<file path="src/rtl/symbol_vote_pkg.sv">
// symbol_vote_pkg
//   Shared defaults, FSM state encoding and the lane-slice helper used by
//   the symbol vote post-processor.
package symbol_vote_pkg;

   localparam int NUM_SYM_D = 4;   // symbol score lanes
   localparam int SCORE_W_D = 8;   // bits per score
   localparam int CNT_W_D   = 20;  // bits per histogram counter

   typedef enum logic [1:0] {
      ST_ACCUM  = 2'd0,
      ST_DECIDE = 2'd1,
      ST_RESULT = 2'd2
   } state_e;

   // LSB position of lane idx inside a flat bus of w-bit lanes.
   function automatic int lane_lsb(input int idx, input int w);
      return idx * w;
   endfunction

endpackage

</file>
<file path="src/rtl/symbol_vote_if.sv">
// symbol_vote_if
//   Frame result handshake toward the display/host side.
//   valid  : result available          ready : consumer accepts on valid&&ready
//   sym    : dominant symbol index     count : hit count of that symbol
//   none   : no pixel passed threshold sat   : a counter saturated that frame
interface symbol_vote_if #(
   parameter int NUM_SYM = 4,
   parameter int CNT_W   = 20
);
   localparam int SYM_W = $clog2(NUM_SYM);

   logic             valid;
   logic             ready;
   logic [SYM_W-1:0] sym;
   logic [CNT_W-1:0] count;
   logic             none;
   logic             sat;

   modport master (output valid, sym, count, none, sat, input ready);
   modport slave  (input valid, sym, count, none, sat, output ready);
endinterface

</file>
<file path="src/rtl/symbol_vote_argmax.sv">
// symbol_vote_argmax
//   Registered first stage: per-beat argmax over the score lanes (ties go to
//   the lowest index), threshold test, and one-cycle delay of frame_end so it
//   stays aligned with the beat it may coincide with.
//   Ports: clk/reset, score_valid_i, sym_score_i, frame_end_i, threshold_i in;
//          hit_o, sym_o, fe_o registered out.
module symbol_vote_argmax
   import symbol_vote_pkg::*;
#(
   parameter int NUM_SYM = NUM_SYM_D,
   parameter int SCORE_W = SCORE_W_D,
   parameter int SYM_W   = $clog2(NUM_SYM)
) (
   input  logic                       clk,
   input  logic                       reset,
   input  logic                       score_valid_i,
   input  logic [NUM_SYM*SCORE_W-1:0] sym_score_i,
   input  logic                       frame_end_i,
   input  logic [SCORE_W-1:0]         threshold_i,
   output logic                       hit_o,
   output logic [SYM_W-1:0]           sym_o,
   output logic                       fe_o
);

   logic [SCORE_W-1:0] max_val;
   logic [SYM_W-1:0]   max_idx;
   logic               hit_q, fe_q;
   logic [SYM_W-1:0]   sym_q;

   // Strictly-greater replacement keeps the lowest index on ties.
   always_comb begin
      max_val = sym_score_i[lane_lsb(0, SCORE_W) +: SCORE_W];
      max_idx = '0;
      for (int i = 1; i < NUM_SYM; i++) begin
         if (sym_score_i[lane_lsb(i, SCORE_W) +: SCORE_W] > max_val) begin
            max_val = sym_score_i[lane_lsb(i, SCORE_W) +: SCORE_W];
            max_idx = SYM_W'(i);
         end
      end
   end

   always_ff @(posedge clk or negedge reset) begin
      if (!reset) begin
         hit_q <= 1'b0;
         sym_q <= '0;
         fe_q  <= 1'b0;
      end else begin
         hit_q <= score_valid_i && (max_val >= threshold_i);
         sym_q <= max_idx;
         fe_q  <= frame_end_i;
      end
   end

   assign hit_o = hit_q;
   assign sym_o = sym_q;
   assign fe_o  = fe_q;

endmodule

</file>
<file path="src/rtl/symbol_vote.sv">
// symbol_vote
//   Per-pixel symbol vote: stage 1 picks each beat's winner, stage 2 counts
//   winners into a live histogram. At frame end the live bank is copied to a
//   snapshot and cleared, so frame N+1 accumulates while frame N is scanned
//   (one symbol per cycle) and reported over the result handshake.
//   Ports: clk, reset (async, low), score_valid, sym_score, frame_end,
//          threshold in; frame_dropped (sticky) out; res = result handshake.
module symbol_vote
   import symbol_vote_pkg::*;
#(
   parameter int NUM_SYM = NUM_SYM_D,
   parameter int SCORE_W = SCORE_W_D,
   parameter int CNT_W   = CNT_W_D
) (
   input  logic                       clk,
   input  logic                       reset,
   input  logic                       score_valid,
   input  logic [NUM_SYM*SCORE_W-1:0] sym_score,
   input  logic                       frame_end,
   input  logic [SCORE_W-1:0]         threshold,
   output logic                       frame_dropped,
   symbol_vote_if.master              res
);

   localparam int SYM_W = $clog2(NUM_SYM);
   typedef logic [NUM_SYM-1:0][CNT_W-1:0] bank_t;

   logic             s1_hit, s1_fe;
   logic [SYM_W-1:0] s1_sym;

   bank_t            live_q, live_d, live_inc, snap_q, snap_d;
   logic             lsat_q, lsat_d, lsat_inc, ssat_q, ssat_d;
   state_e           state_q, state_d;
   logic [SYM_W-1:0] scan_q, scan_d, bsym_q, bsym_d, osym_q, osym_d;
   logic [CNT_W-1:0] bcnt_q, bcnt_d, ocnt_q, ocnt_d;
   logic             vld_q, vld_d, onone_q, onone_d, osat_q, osat_d;
   logic             drop_q, drop_d;

   symbol_vote_argmax #(.NUM_SYM(NUM_SYM), .SCORE_W(SCORE_W)) u_argmax (
      .clk           (clk),
      .reset         (reset),
      .score_valid_i (score_valid),
      .sym_score_i   (sym_score),
      .frame_end_i   (frame_end),
      .threshold_i   (threshold),
      .hit_o         (s1_hit),
      .sym_o         (s1_sym),
      .fe_o          (s1_fe)
   );

   // Live bank including this cycle's hit; an all-ones counter holds and
   // flags saturation instead of wrapping.
   always_comb begin
      live_inc = live_q;
      lsat_inc = lsat_q;
      if (s1_hit) begin
         if (&live_q[s1_sym]) lsat_inc = 1'b1;
         else                 live_inc[s1_sym] = live_q[s1_sym] + CNT_W'(1);
      end
   end

   always_comb begin
      state_d = state_q;
      live_d  = live_inc;
      lsat_d  = lsat_inc;
      snap_d  = snap_q;
      ssat_d  = ssat_q;
      drop_d  = drop_q;
      scan_d  = scan_q;
      bsym_d  = bsym_q;
      bcnt_d  = bcnt_q;
      vld_d   = vld_q;
      osym_d  = osym_q;
      ocnt_d  = ocnt_q;
      onone_d = onone_q;
      osat_d  = osat_q;

      // Frame boundary always restarts the live bank; the finished frame is
      // only kept if the previous result has already been handed off.
      if (s1_fe) begin
         live_d = '0;
         lsat_d = 1'b0;
         if (state_q == ST_ACCUM) begin
            snap_d = live_inc;
            ssat_d = lsat_inc;
         end else begin
            drop_d = 1'b1;
         end
      end

      case (state_q)
         ST_ACCUM: begin
            if (s1_fe) begin
               state_d = ST_DECIDE;
               scan_d  = '0;
               bsym_d  = '0;
               bcnt_d  = '0;
            end
         end
         ST_DECIDE: begin
            if (snap_q[scan_q] > bcnt_q) begin
               bsym_d = scan_q;
               bcnt_d = snap_q[scan_q];
            end
            if (scan_q == SYM_W'(NUM_SYM - 1)) state_d = ST_RESULT;
            else                               scan_d  = scan_q + SYM_W'(1);
         end
         ST_RESULT: begin
            // First RESULT cycle loads the output registers; they then hold
            // until the consumer takes them.
            if (!vld_q) begin
               vld_d   = 1'b1;
               osym_d  = bsym_q;
               ocnt_d  = bcnt_q;
               onone_d = (bcnt_q == '0);
               osat_d  = ssat_q;
            end else if (res.ready) begin
               vld_d   = 1'b0;
               state_d = ST_ACCUM;
            end
         end
         default: state_d = ST_ACCUM;
      endcase
   end

   always_ff @(posedge clk or negedge reset) begin
      if (!reset) begin
         state_q <= ST_ACCUM;
         live_q  <= '0;
         lsat_q  <= 1'b0;
         snap_q  <= '0;
         ssat_q  <= 1'b0;
         drop_q  <= 1'b0;
         scan_q  <= '0;
         bsym_q  <= '0;
         bcnt_q  <= '0;
         vld_q   <= 1'b0;
         osym_q  <= '0;
         ocnt_q  <= '0;
         onone_q <= 1'b0;
         osat_q  <= 1'b0;
      end else begin
         state_q <= state_d;
         live_q  <= live_d;
         lsat_q  <= lsat_d;
         snap_q  <= snap_d;
         ssat_q  <= ssat_d;
         drop_q  <= drop_d;
         scan_q  <= scan_d;
         bsym_q  <= bsym_d;
         bcnt_q  <= bcnt_d;
         vld_q   <= vld_d;
         osym_q  <= osym_d;
         ocnt_q  <= ocnt_d;
         onone_q <= onone_d;
         osat_q  <= osat_d;
      end
   end

   assign res.valid     = vld_q;
   assign res.sym       = osym_q;
   assign res.count     = ocnt_q;
   assign res.none      = onone_q;
   assign res.sat       = osat_q;
   assign frame_dropped = drop_q;

endmodule

</file>
<file path="src/flat_wrapper.sv">
// flat-port wrapper written by rule: the top's interface ports become plain ports
module symbol_vote_flat import symbol_vote_pkg::*;
#(
   parameter int NUM_SYM = NUM_SYM_D,
   parameter int SCORE_W = SCORE_W_D,
   parameter int CNT_W   = CNT_W_D
)
  (clk, reset, score_valid, sym_score, frame_end, threshold, frame_dropped, res_valid, res_sym, res_count, res_none, res_sat, res_ready);
  symbol_vote_if #(.NUM_SYM(NUM_SYM), .CNT_W(CNT_W)) res_i ();
  input  logic clk;
  input  logic reset;
  input  logic score_valid;
  input  logic [NUM_SYM*SCORE_W-1:0] sym_score;
  input  logic frame_end;
  input  logic [SCORE_W-1:0] threshold;
  output logic frame_dropped;
  output wire logic [$bits(res_i.valid)-1:0] res_valid;
  output wire logic [$bits(res_i.sym)-1:0] res_sym;
  output wire logic [$bits(res_i.count)-1:0] res_count;
  output wire logic [$bits(res_i.none)-1:0] res_none;
  output wire logic [$bits(res_i.sat)-1:0] res_sat;
  input wire logic [$bits(res_i.ready)-1:0] res_ready;
  assign res_valid = res_i.valid;
  assign res_sym = res_i.sym;
  assign res_count = res_i.count;
  assign res_none = res_i.none;
  assign res_sat = res_i.sat;
  assign res_i.ready = res_ready;
  symbol_vote #(.NUM_SYM(NUM_SYM), .SCORE_W(SCORE_W), .CNT_W(CNT_W)) u_core (.clk(clk), .reset(reset), .score_valid(score_valid), .sym_score(sym_score), .frame_end(frame_end), .threshold(threshold), .frame_dropped(frame_dropped), .res(res_i));
endmodule
</file>
<file path="config.mk">
export PLATFORM = asap7
export DESIGN_NAME = symbol_vote_flat
export DESIGN_NICKNAME = d
export VERILOG_FILES = /design/src/rtl/symbol_vote_pkg.sv /design/src/rtl/symbol_vote_if.sv /design/src/rtl/symbol_vote_argmax.sv /design/src/rtl/symbol_vote.sv /design/src/flat_wrapper.sv
export SDC_FILE = /design/constraint.sdc
export NUM_CORES = 1
export LEC_CHECK = 0
export BUFFER_PORTS_ARGS = -buffer_cell BUFx2_ASAP7_75t_R
export CORE_UTILIZATION = 62
export CORNER = BC
export DETAILED_ROUTE_END_ITERATION = 10
export HOLD_SLACK_MARGIN = 2.0
export PLACE_DENSITY = 0.82
export SYNTH_ARGS = -nofsm -noshare
export SYNTH_HDL_FRONTEND = slang
export SYNTH_HIERARCHICAL = 1
export SYNTH_MINIMUM_KEEP_SIZE = 0
export SYNTH_SLANG_ARGS = --single-unit
export TNS_END_PERCENT = 50
</file>
<file path="constraint.sdc">
# times in ps, capacitances in fF
create_clock -name clk -period 630 [get_ports clk]
set_input_delay 126 -clock clk [delete_from_list [all_inputs] [get_ports clk]]
set_output_delay 126 -clock clk [all_outputs]
set_load 3 [all_outputs]
</file>
# Word-level counts from Yosys, hierarchy flattened
# Cells that the tools add are included.
[classes]
addsub = 2
magnitude_cmp = 8
eq_ne = 9
muxes = 34
bitwise = 2
reduce_logical = 12
[op_table]
columns = ["operator", "n"]
rows = [
  ["80-bit two-way mux", 3],
  ["20-bit two-way mux", 5],
  ["20-bit binary-select mux with 2-bit select", 2],
  ["80-bit bitwise mux", 1],
  ["20-bit demux with 2-bit select", 1],
  ["20-bit one-hot mux with 2 select lines", 1],
  ["8-bit greater-than comparator", 3],
  ["8-bit two-way mux", 3],
  ["20-bit by 1-bit adder with 20-bit output (second input constant)", 1],
  ["20-bit greater-than comparator", 1],
  ["20-bit zero test", 1],
  ["20-bit AND reduction", 1],
  ["2-bit two-way mux", 9],
  ["8-bit greater-or-equal comparator", 1],
  ["2-bit one-hot mux with 2 select lines", 2],
  ["2-bit by 3-bit less-than comparator with 1-bit output (second input constant)", 2],
  ["1-bit two-way mux", 6],
  ["2-bit by 1-bit != test with 1-bit output (second input constant)", 3],
  ["2-bit != test (second input constant)", 3],
  ["2-bit one-hot mux with 3 select lines", 1],
  ["2-bit AND reduction", 3],
  ["3-bit AND reduction", 2],
  ["2-bit == test (second input constant)", 2],
  ["4-bit AND reduction", 1],
  ["7 further kinds", 9],
]
[word_totals]
regBits = 218
inputBits = 45
elab_cells = 90

# Logic depth before layout (Yosys ltp)
# Gate-level depths: netlist of the first run.
[depth]
depth_word = 8
ltp_mapped = 22
mapped_depth_nobuf = 18

# Hierarchy
# Netlist of the first run, hierarchy kept.
[modules_own_cells]
columns = ["module", "n_inst", "cells_per_inst", "area_per_inst_um2", "seq_area_each_um2"]
rows = [
  ["symbol_vote", 1, 1265, 178.867, 81.123],
  ["symbol_vote_argmax", 1, 238, 27.075, 1.516],
]

# Worst setup path after synthesis of the first run
# OpenSTA, ideal clock, no wires.
[synth_timing]
path_kind = "input to register"
start = "input sym_score[13]"
end = "register u_core.u_argmax.hit_q, in the netlist u_core/u_argmax/hit_o"
setup_time_ps = 15.2
arrival_time_ps = 555.9
setup_slack_ps = 58.9
path_stages = 20
n_path_buf = 2
cell_sequence = "BUFx6f -> XNOR2x1 -> AND4x2 -> AND3x4 -> OA31x2 -> OR3x2 -> AND3x1 -> AND4x1 -> AO221x2 -> BUFx6f -> AND3x2 -> OA21x2 -> AOI211x1 -> AO21x1 -> OA221x2 -> OR3x1 -> OA211x2 -> MAJx2 -> MAJx2 -> AOI211x1"
[synth_between]
elab_chain_cells = 8
[synth_rtl]
columns = ["element", "line_no", "text"]
rows = [
  ["start: declaration", "flat_wrapper.sv:13", "input logic [NUM_SYM*SCORE_W-1:0] sym_score;"],
  ["8-bit greater-than comparator", "symbol_vote_argmax.sv:35", "if (sym_score_i[lane_lsb(i, SCORE_W) +: SCORE_W] > max_val) begin"],
  ["8-bit two-way mux *", "symbol_vote_argmax.sv:35", ""],
  ["8-bit greater-than comparator", "symbol_vote_argmax.sv:35", ""],
  ["8-bit two-way mux *", "symbol_vote_argmax.sv:35", ""],
  ["8-bit greater-than comparator", "symbol_vote_argmax.sv:35", ""],
  ["8-bit two-way mux *", "symbol_vote_argmax.sv:35", ""],
  ["8-bit greater-or-equal comparator *", "symbol_vote_argmax.sv:48", "hit_q <= score_valid_i && (max_val >= threshold_i);"],
  ["1-bit logical AND *", "symbol_vote_argmax.sv:48", ""],
  ["end signal: assignment", "symbol_vote_argmax.sv:48", ""],
  ["end: declaration", "symbol_vote_argmax.sv:27", "logic hit_q, fe_q;"],
]
# Every way passes the cells marked *; elsewhere a longest branch is shown, timed or not.
# A chain may end at the register's enable or synchronous reset.

# Final worst setup path of the first run
# Ends and elaborated chain as after synthesis.

==> results.yml, run 1 <==
run_status:
  outcome: "finished, final reports clean"
timing:
  drv_slew: 0
  finalSetupTns_ps: 0
  maxSlewHeadroom_pct: 10.37
  worst_slack_ps: 81.26
  rsz0062_at_grt: "false"
  clock_skew_ps: 6.920
  post-route-min-period_ps: 548.7
  final-setup-viol-count: 0
  final_hold_viol_count: 0
  fin_crit_sh_pct: 87.10
  fmax_mhz: 1822
  worstMarginPinSlew_ps: 286.8
floorplanning:
  start_util_pct: 62.56
  die_x_um: 20.23
  die_area_um2: 409.1
  dieHeight_um: 20.23
  rows: 67
  io_pins: 71
  coreArea_um2: 329.2
synth:
  yosys_warnings: 34
  synth_top_area_share_pct: 40.13
  synth_cells: 1503
  synth.top_cells.by_count: "DFFASRHQNx1 (218), INVx1 (169), NAND2x1 (145)"
  ys.flop_type: "DFFASRHQNx1"
  seq_area_frac_synth_pct: 40.13
  yosysMostFrequentCell: "DFFASRHQNx1"
  synth-seq-cells: 218
  synthesis.area_um2: 205.9
  ys_types: 54
  synthArstFlopShare_pct: 100.0
  synth.avg_cell_area_um2: 0.1370
  synth_area_leader_cell: "DFFASRHQNx1"
  synthTopCellsByArea: "DFFASRHQNx1 (40%), NAND2x1 (6.2%), AO21x1 (6.0%)"
worst_setup_path:
  crit_path_end_kind: "flip-flop"
  arrival_ps: 604
  slowest_delay_ps: 42
  cp_num_cells: 19
  r2r_end: "u_core/snap_q[74]$_DFFE_PN0P_"
  slowest_stage: "AO32x1"
  cpLargestDelayFamily: "compound AO/OA/AOI/OAI gates"
  crit_path_frequent_cell: "AO32x1"
  critical_path_class: "in2reg"
  crit_path_start: "sym_score[13]"
  required_ps: 685
  r2r_cells: 13
  worstReg2RegStart: "u_core/u_argmax/sym_o[1]$_DFF_PN0_"
  path_max_fanout: 12
  rrSetupSlack_ps: 157
  crit_end: "u_core/u_argmax/hit_o$_DFF_PN0_"
  worst-path-buf-inv: 2
  crit_chain: "BUFx2 -> XOR2x1 -> OR4x1 -> AO211x2 -> AO32x1 -> NAND2x1 -> AO32x1 -> AO32x1 -> AO221x2 -> AND3x1 -> OR3x1 -> AOI211x1 -> AO21x1 -> OA221x2 -> BUFx3 -> OA31x2 -> AO22x1 -> AO222x2 -> AOI211x1"
  start_kind: "input port"
worst_hold_path:
  hold_depth: 1
  worst_hold_path_type: "reg2reg"
place:
  dpl_cell_area_um2: 217.7
  hpwl_um: 2861
  io_buffers: 70
  place_congestion: 0.5820
  pre_cts_ws_ps: 15.16
cts:
  postCtsSetupBuffers: 0
  clk_pin_slew_ps: 12
  postCtsHoldBufs: 0
  cts_sinks: 218
  cts_buffers: 25
  clockBufferDepth: 3
  cts_tree: "built"
  cts_resized: 0
  h-tree-depth: 1
  cts_root_buffer: "BUFx4"
  insertion_delay_ps: 74
power_and_ir_drop:
  ir_drop_mv: 3.689
  power.density_nw_per_um2: 12920
  p_leak_nw: 114.3
  power_mw: 2.899
global_route:
  grt_pass1_vias: 13170
  grtUsageTotal_pct: 12.19
  grt_start_max_net_pins: 101
  grt_overflow: 0
  grt_pass1_wl_um: 6601
final_layout:
  n_antenna_cell: 0
  postLayoutCellArea_um2: 224.4
  layout-drive-gt1-share_pct: 29.26
  area_growth_pct: 8.985
  fin_nets: 1786
route:
  drt_iter0_drc: 422
  totalWireLength_um: 4121
  dr.pass1.iters: 4
  drc: 0
  vias: 14500
  wl_per_cell_um: 2.176
  vias_per_cell: 7.655
  antenna_left: 0
run:
  max_cap_viol_count: 0
worst min-delay path by stage:
stage,startpoint,slack (ps),endpoint
4_1_cts,u_core/snap_q[28]$_DFFE_PN0P_,40,u_core/snap_q[28]$_DFFE_PN0P_
6_report,u_core/snap_q[28]$_DFFE_PN0P_,39,u_core/snap_q[28]$_DFFE_PN0P_
5_1_grt,u_core/snap_q[23]$_DFFE_PN0P_,41,u_core/snap_q[23]$_DFFE_PN0P_
3_5_place_dp,u_core/snap_q[28]$_DFFE_PN0P_,39,u_core/snap_q[28]$_DFFE_PN0P_
3_3_place_gp,u_core/snap_q[23]$_DFFE_PN0P_,39,u_core/snap_q[23]$_DFFE_PN0P_
2_1_floorplan,u_core/snap_q[23]$_DFFE_PN0P_,38,u_core/snap_q[23]$_DFFE_PN0P_
logic make-up after synthesis:
kind of cell             share of synthesized area [%]
other                                          0.04248
AND/OR/NAND/NOR                                  22.65
adder cells (fa/ha/maj)                         0.8283
flip-flops                                       40.13
XOR/XNOR                                         3.313
buffers and inverters                            7.837
AO/OA/AOI/OAI                                    25.20
cell type report:
cell class | instances | area [um^2]
timing repair buffer | 89 | 6.911
tap | 134 | 3.907
inverter | 171 | 7.552
tie | 218 | 9.535
clock buffer | 44 | 6.634
fill | 1688 | 104.8
multi-input combinational | 1018 | 107.1
sequential | 218 | 82.64
clock inverter | 2 | 0.1604
cells in the final DEF, fill, tap and decap left out, drive strengths merged, types with 3 or more instances in the layout:
cell type / instances
OA221: 4
OA31: 9
AO31: 3
AOI21: 66
AO32: 4
AND5: 5
AND3: 98
AO21: 142
NAND2: 149
AND2: 83
OR3: 14
AO211: 6
OR4: 10
NOR2: 82
XOR2: 7
AOI22: 5
OA211: 85
AND4: 13
NAND3: 8
OR2: 47
AO221: 21
OA21: 65
INV: 173
OAI21: 18
MAJ: 13
BUF: 133
TIEHI: 218
OA22: 4
XNOR2: 35
OA222: 5
AO22: 6
DFFASRHQN: 218
AOI211: 5
flip-flops by register name, summed over array words and instances (netlist names):
register               flops
u_core/live_q             80
u_core/snap_q             80
u_core/bcnt_q             20
u_core/res.count          20
u_core/bsym_q              2
u_core/res.sym             2
u_core/scan_q              2
u_core/state_q             2
u_core/u_argmax/sym_o      2
u_core/frame_dropped       1
u_core/lsat_q              1
u_core/res.none            1
u_core/res.sat             1
u_core/res.valid           1
u_core/ssat_q              1
u_core/u_argmax/fe_o       1
u_core/u_argmax/hit_o      1
worst register-to-register path: cells and delay by family (launching register included):
kind	cells	stage delay, ps
buffers and inverters	4	148
DFF	1	38
and+or+nand+nor	5	155
AOI/OAI and AO/OA	4	127
power by group:
part	switching (mW)	internal (mW)
combinational	0.835	0.767
clock	0.187	0.265
sequential	0.129	0.717
total	1.15	1.75
per-layer routing:
layer | routed length [um] | part of all wire (%) | up-vias | global-route usage, %
M5 | 62 | 1.5 | 2 | 1.696
M3 | 2148 | 52 | 965 | 26.67
M7 | 0 | 0 | - | 0
M4 | 521 | 13 | 73 | 2.342
M1 | - | - | 5360 | -
M2 | 1388 | 34 | 8098 | 28.39
M6 | 0 | 0 | 0 | 0
per-stage QoR:
stage / hold slack, ps / utilization, % / std cells
finish: 39.43 / 68.18 / 1894
global placement: 38.83 / 66.11 / 1848
floorplan: 37.59 / - / 1719
CTS: 39.53 / 68.18 / 1894
global route: 40.78 / 68.18 / 1894
detailed placement: 39.29 / 66.11 / 1848
(Power assumes the default switching activity.)
==> inputs of run 2 (changes only) <==
Settings changed: CORE_UTILIZATION 62 to 50, PLACE_DENSITY 0.82 to 0.69.
==> run 2 against run 1 <==
Via count fell by 0.23%; global-route usage fell by 1.8 points; sequential share of layout area fell by 0.20 points; sequential cell count did not move; count of clock-buffer cells in the layout rose by 2; total power rose by 1.6%; largest cell class unchanged.
==> results.yml, run 2 (same netlist as run 1, synthesis figures left out) <==
worst_setup_path:
  rrSetupSlack_ps: 143
  arrival_ps: 608
  crit_path_end_kind: "flip-flop"
  critical_path_class: "in2reg"
  worstReg2RegStart: "u_core/u_argmax/sym_o[0]$_DFF_PN0_"
  start_kind: "input port"
  required_ps: 686
  r2r_cells: 13
  r2r_end: "u_core/snap_q[56]$_DFFE_PN0P_"
  path_max_fanout: 12
final_layout:
  reg_top3: "u_core/live_q: 80 flops, u_core/snap_q: 80 flops"
  layout-drive-gt1-share_pct: 29.38
  area_growth_pct: 9.572
  fin_nets: 1789
  n_antenna_cell: 0
  stdcell_count: 1911
  layout_common_cells: "DFFASRHQNx1 (218), TIEHIx1 (218), INVx1 (168)"
route:
  drc: 0
  m3WireLength_um: 2245
  wl_m4_um: 453
  antenna_left: 0
  dr.pass1.iters: 4
  wl_per_cell_um: 2.287
  top_layer_used: "M5"
  totalWireLength_um: 4370
  wl_m2_um: 1607
  vias: 14460
  vias_per_cell: 7.569
  drt_iter0_drc: 400
cts:
  insertion_delay_ps: 76
  cts_root_buffer: "BUFx4"
  clk_pin_slew_ps: 12
  cts_sinks: 218
  cts_tree: "built"
  cts_buffers: 26
  postCtsSetupBuffers: 0
  cts_resized: 0
  clockBufferDepth: 3
  h-tree-depth: 1
  postCtsHoldBufs: 0
worst_hold_path:
  worst_hold_path_type: "reg2reg"
  worstHoldStart: "u_core/snap_q[24]$_DFFE_PN0P_"
  hold_depth: 1
  whs_endpoint: "u_core/snap_q[24]$_DFFE_PN0P_"
global_route:
  grt_pass1_vias: 13070
  grt_start_max_net_pins: 96
  grt_pass1_wl_um: 6877
  grt_overflow: 0
  grtUsageTotal_pct: 10.44
power_and_ir_drop:
  power_mw: 2.945
  p_leak_nw: 115.2
  ir_drop_mv: 4.233
  power.density_nw_per_um2: 13050
floorplanning:
  io_pins: 71
  dieHeight_um: 22.29
  rows: 74
  die_area_um2: 497.0
  die_x_um: 22.29
  coreArea_um2: 404.6
  start_util_pct: 50.90
timing:
  fmax_mhz: 1811
  finalSetupTns_ps: 0
  whs_ps: 39.37
  final-setup-viol-count: 0
  fin_crit_sh_pct: 87.65
  rsz0062_at_grt: "false"
  worstMarginPinSlew_ps: 199.2
  drv_slew: 0
  worst_slack_ps: 77.82
  clock_skew_ps: 8.247
  post-route-min-period_ps: 552.2
  maxSlewHeadroom_pct: 37.74
  final_hold_viol_count: 0
run:
  max_cap_viol_count: 0
place:
  hpwl_um: 3001
  dp_cells: 1864
  place_congestion: 0.5790
  pre_cts_ws_ps: 10.56
  io_buffers: 70
run_status:
  outcome: "finished, final reports clean"
## run 2: cell count changes in the layout (fill, tap and decap cells not counted), sizes merged
| cell | change |
|---|---|
| BUF | +4 |
| INV | -1 |
## run 2: power breakdown
group	switching (mW)	total (mW)	leakage, nW	internal (mW)
clock network	0.189	0.483	6.30	0.294
registers	0.136	0.853	24.0	0.717
logic	0.834	1.61	84.8	0.774
total	1.16	2.95	115	1.78
## run 2: final cells by class
type,count,area (um^2)
Clock buffer,46,7.290
Clock inverter,1,0.07290
Fill cell,2188,178.9
Inverter,171,7.552
Multi-Input combinational cell,1018,107.1
Sequential cell,218,82.64
Tap cell,148,4.316
Tie cell,218,9.535
Timing Repair Buffer,91,7.144
## run 2: worst max-delay path by stage
stage                  startpoint                         endpoint  slack [ps]  depth (start not counted)
floorplan           sym_score[13]  u_core/u_argmax/hit_o$_DFF_PN0_          59                         20
global placement    sym_score[13]  u_core/u_argmax/hit_o$_DFF_PN0_          15                         19
detailed placement  sym_score[13]  u_core/u_argmax/hit_o$_DFF_PN0_          11                         19
CTS                 sym_score[13]  u_core/u_argmax/hit_o$_DFF_PN0_          84                         19
global route        sym_score[13]  u_core/u_argmax/hit_o$_DFF_PN0_          69                         19
finish              sym_score[13]  u_core/u_argmax/hit_o$_DFF_PN0_          78                         19
## run 2: per-stage QoR
step	util [%]	area [um^2]
3_3_place_gp	53.95	218.3
2_1_floorplan	-	215.4
3_5_place_dp	53.95	218.3
4_1_cts	55.77	225.7
6_report	55.77	225.7
5_1_grt	55.77	225.7
## run 2: critical path: stages
cell	delay, ps
BUFx2	19
XOR2x1	21
OR4x1	29
AO211x2	22
AO32x1	42
NAND2x1	25
AO32x1	20
AO32x1	24
AO221x2	39
AND3x1	31
OR3x1	16
AOI211x1	19
AO21x1	22
OA221x2	41
OR3x1	27
OA211x2	27
MAJx2	20
MAJx2	20
AOI211x1	9
## run 2: routing by layer
layer / vias up / GRT usage, %
M7: - / 0
M6: 0 / 0
M5: 0 / 1.359
M4: 61 / 2.177
M3: 858 / 22.43
M2: 8178 / 24.64
M1: 5367 / -
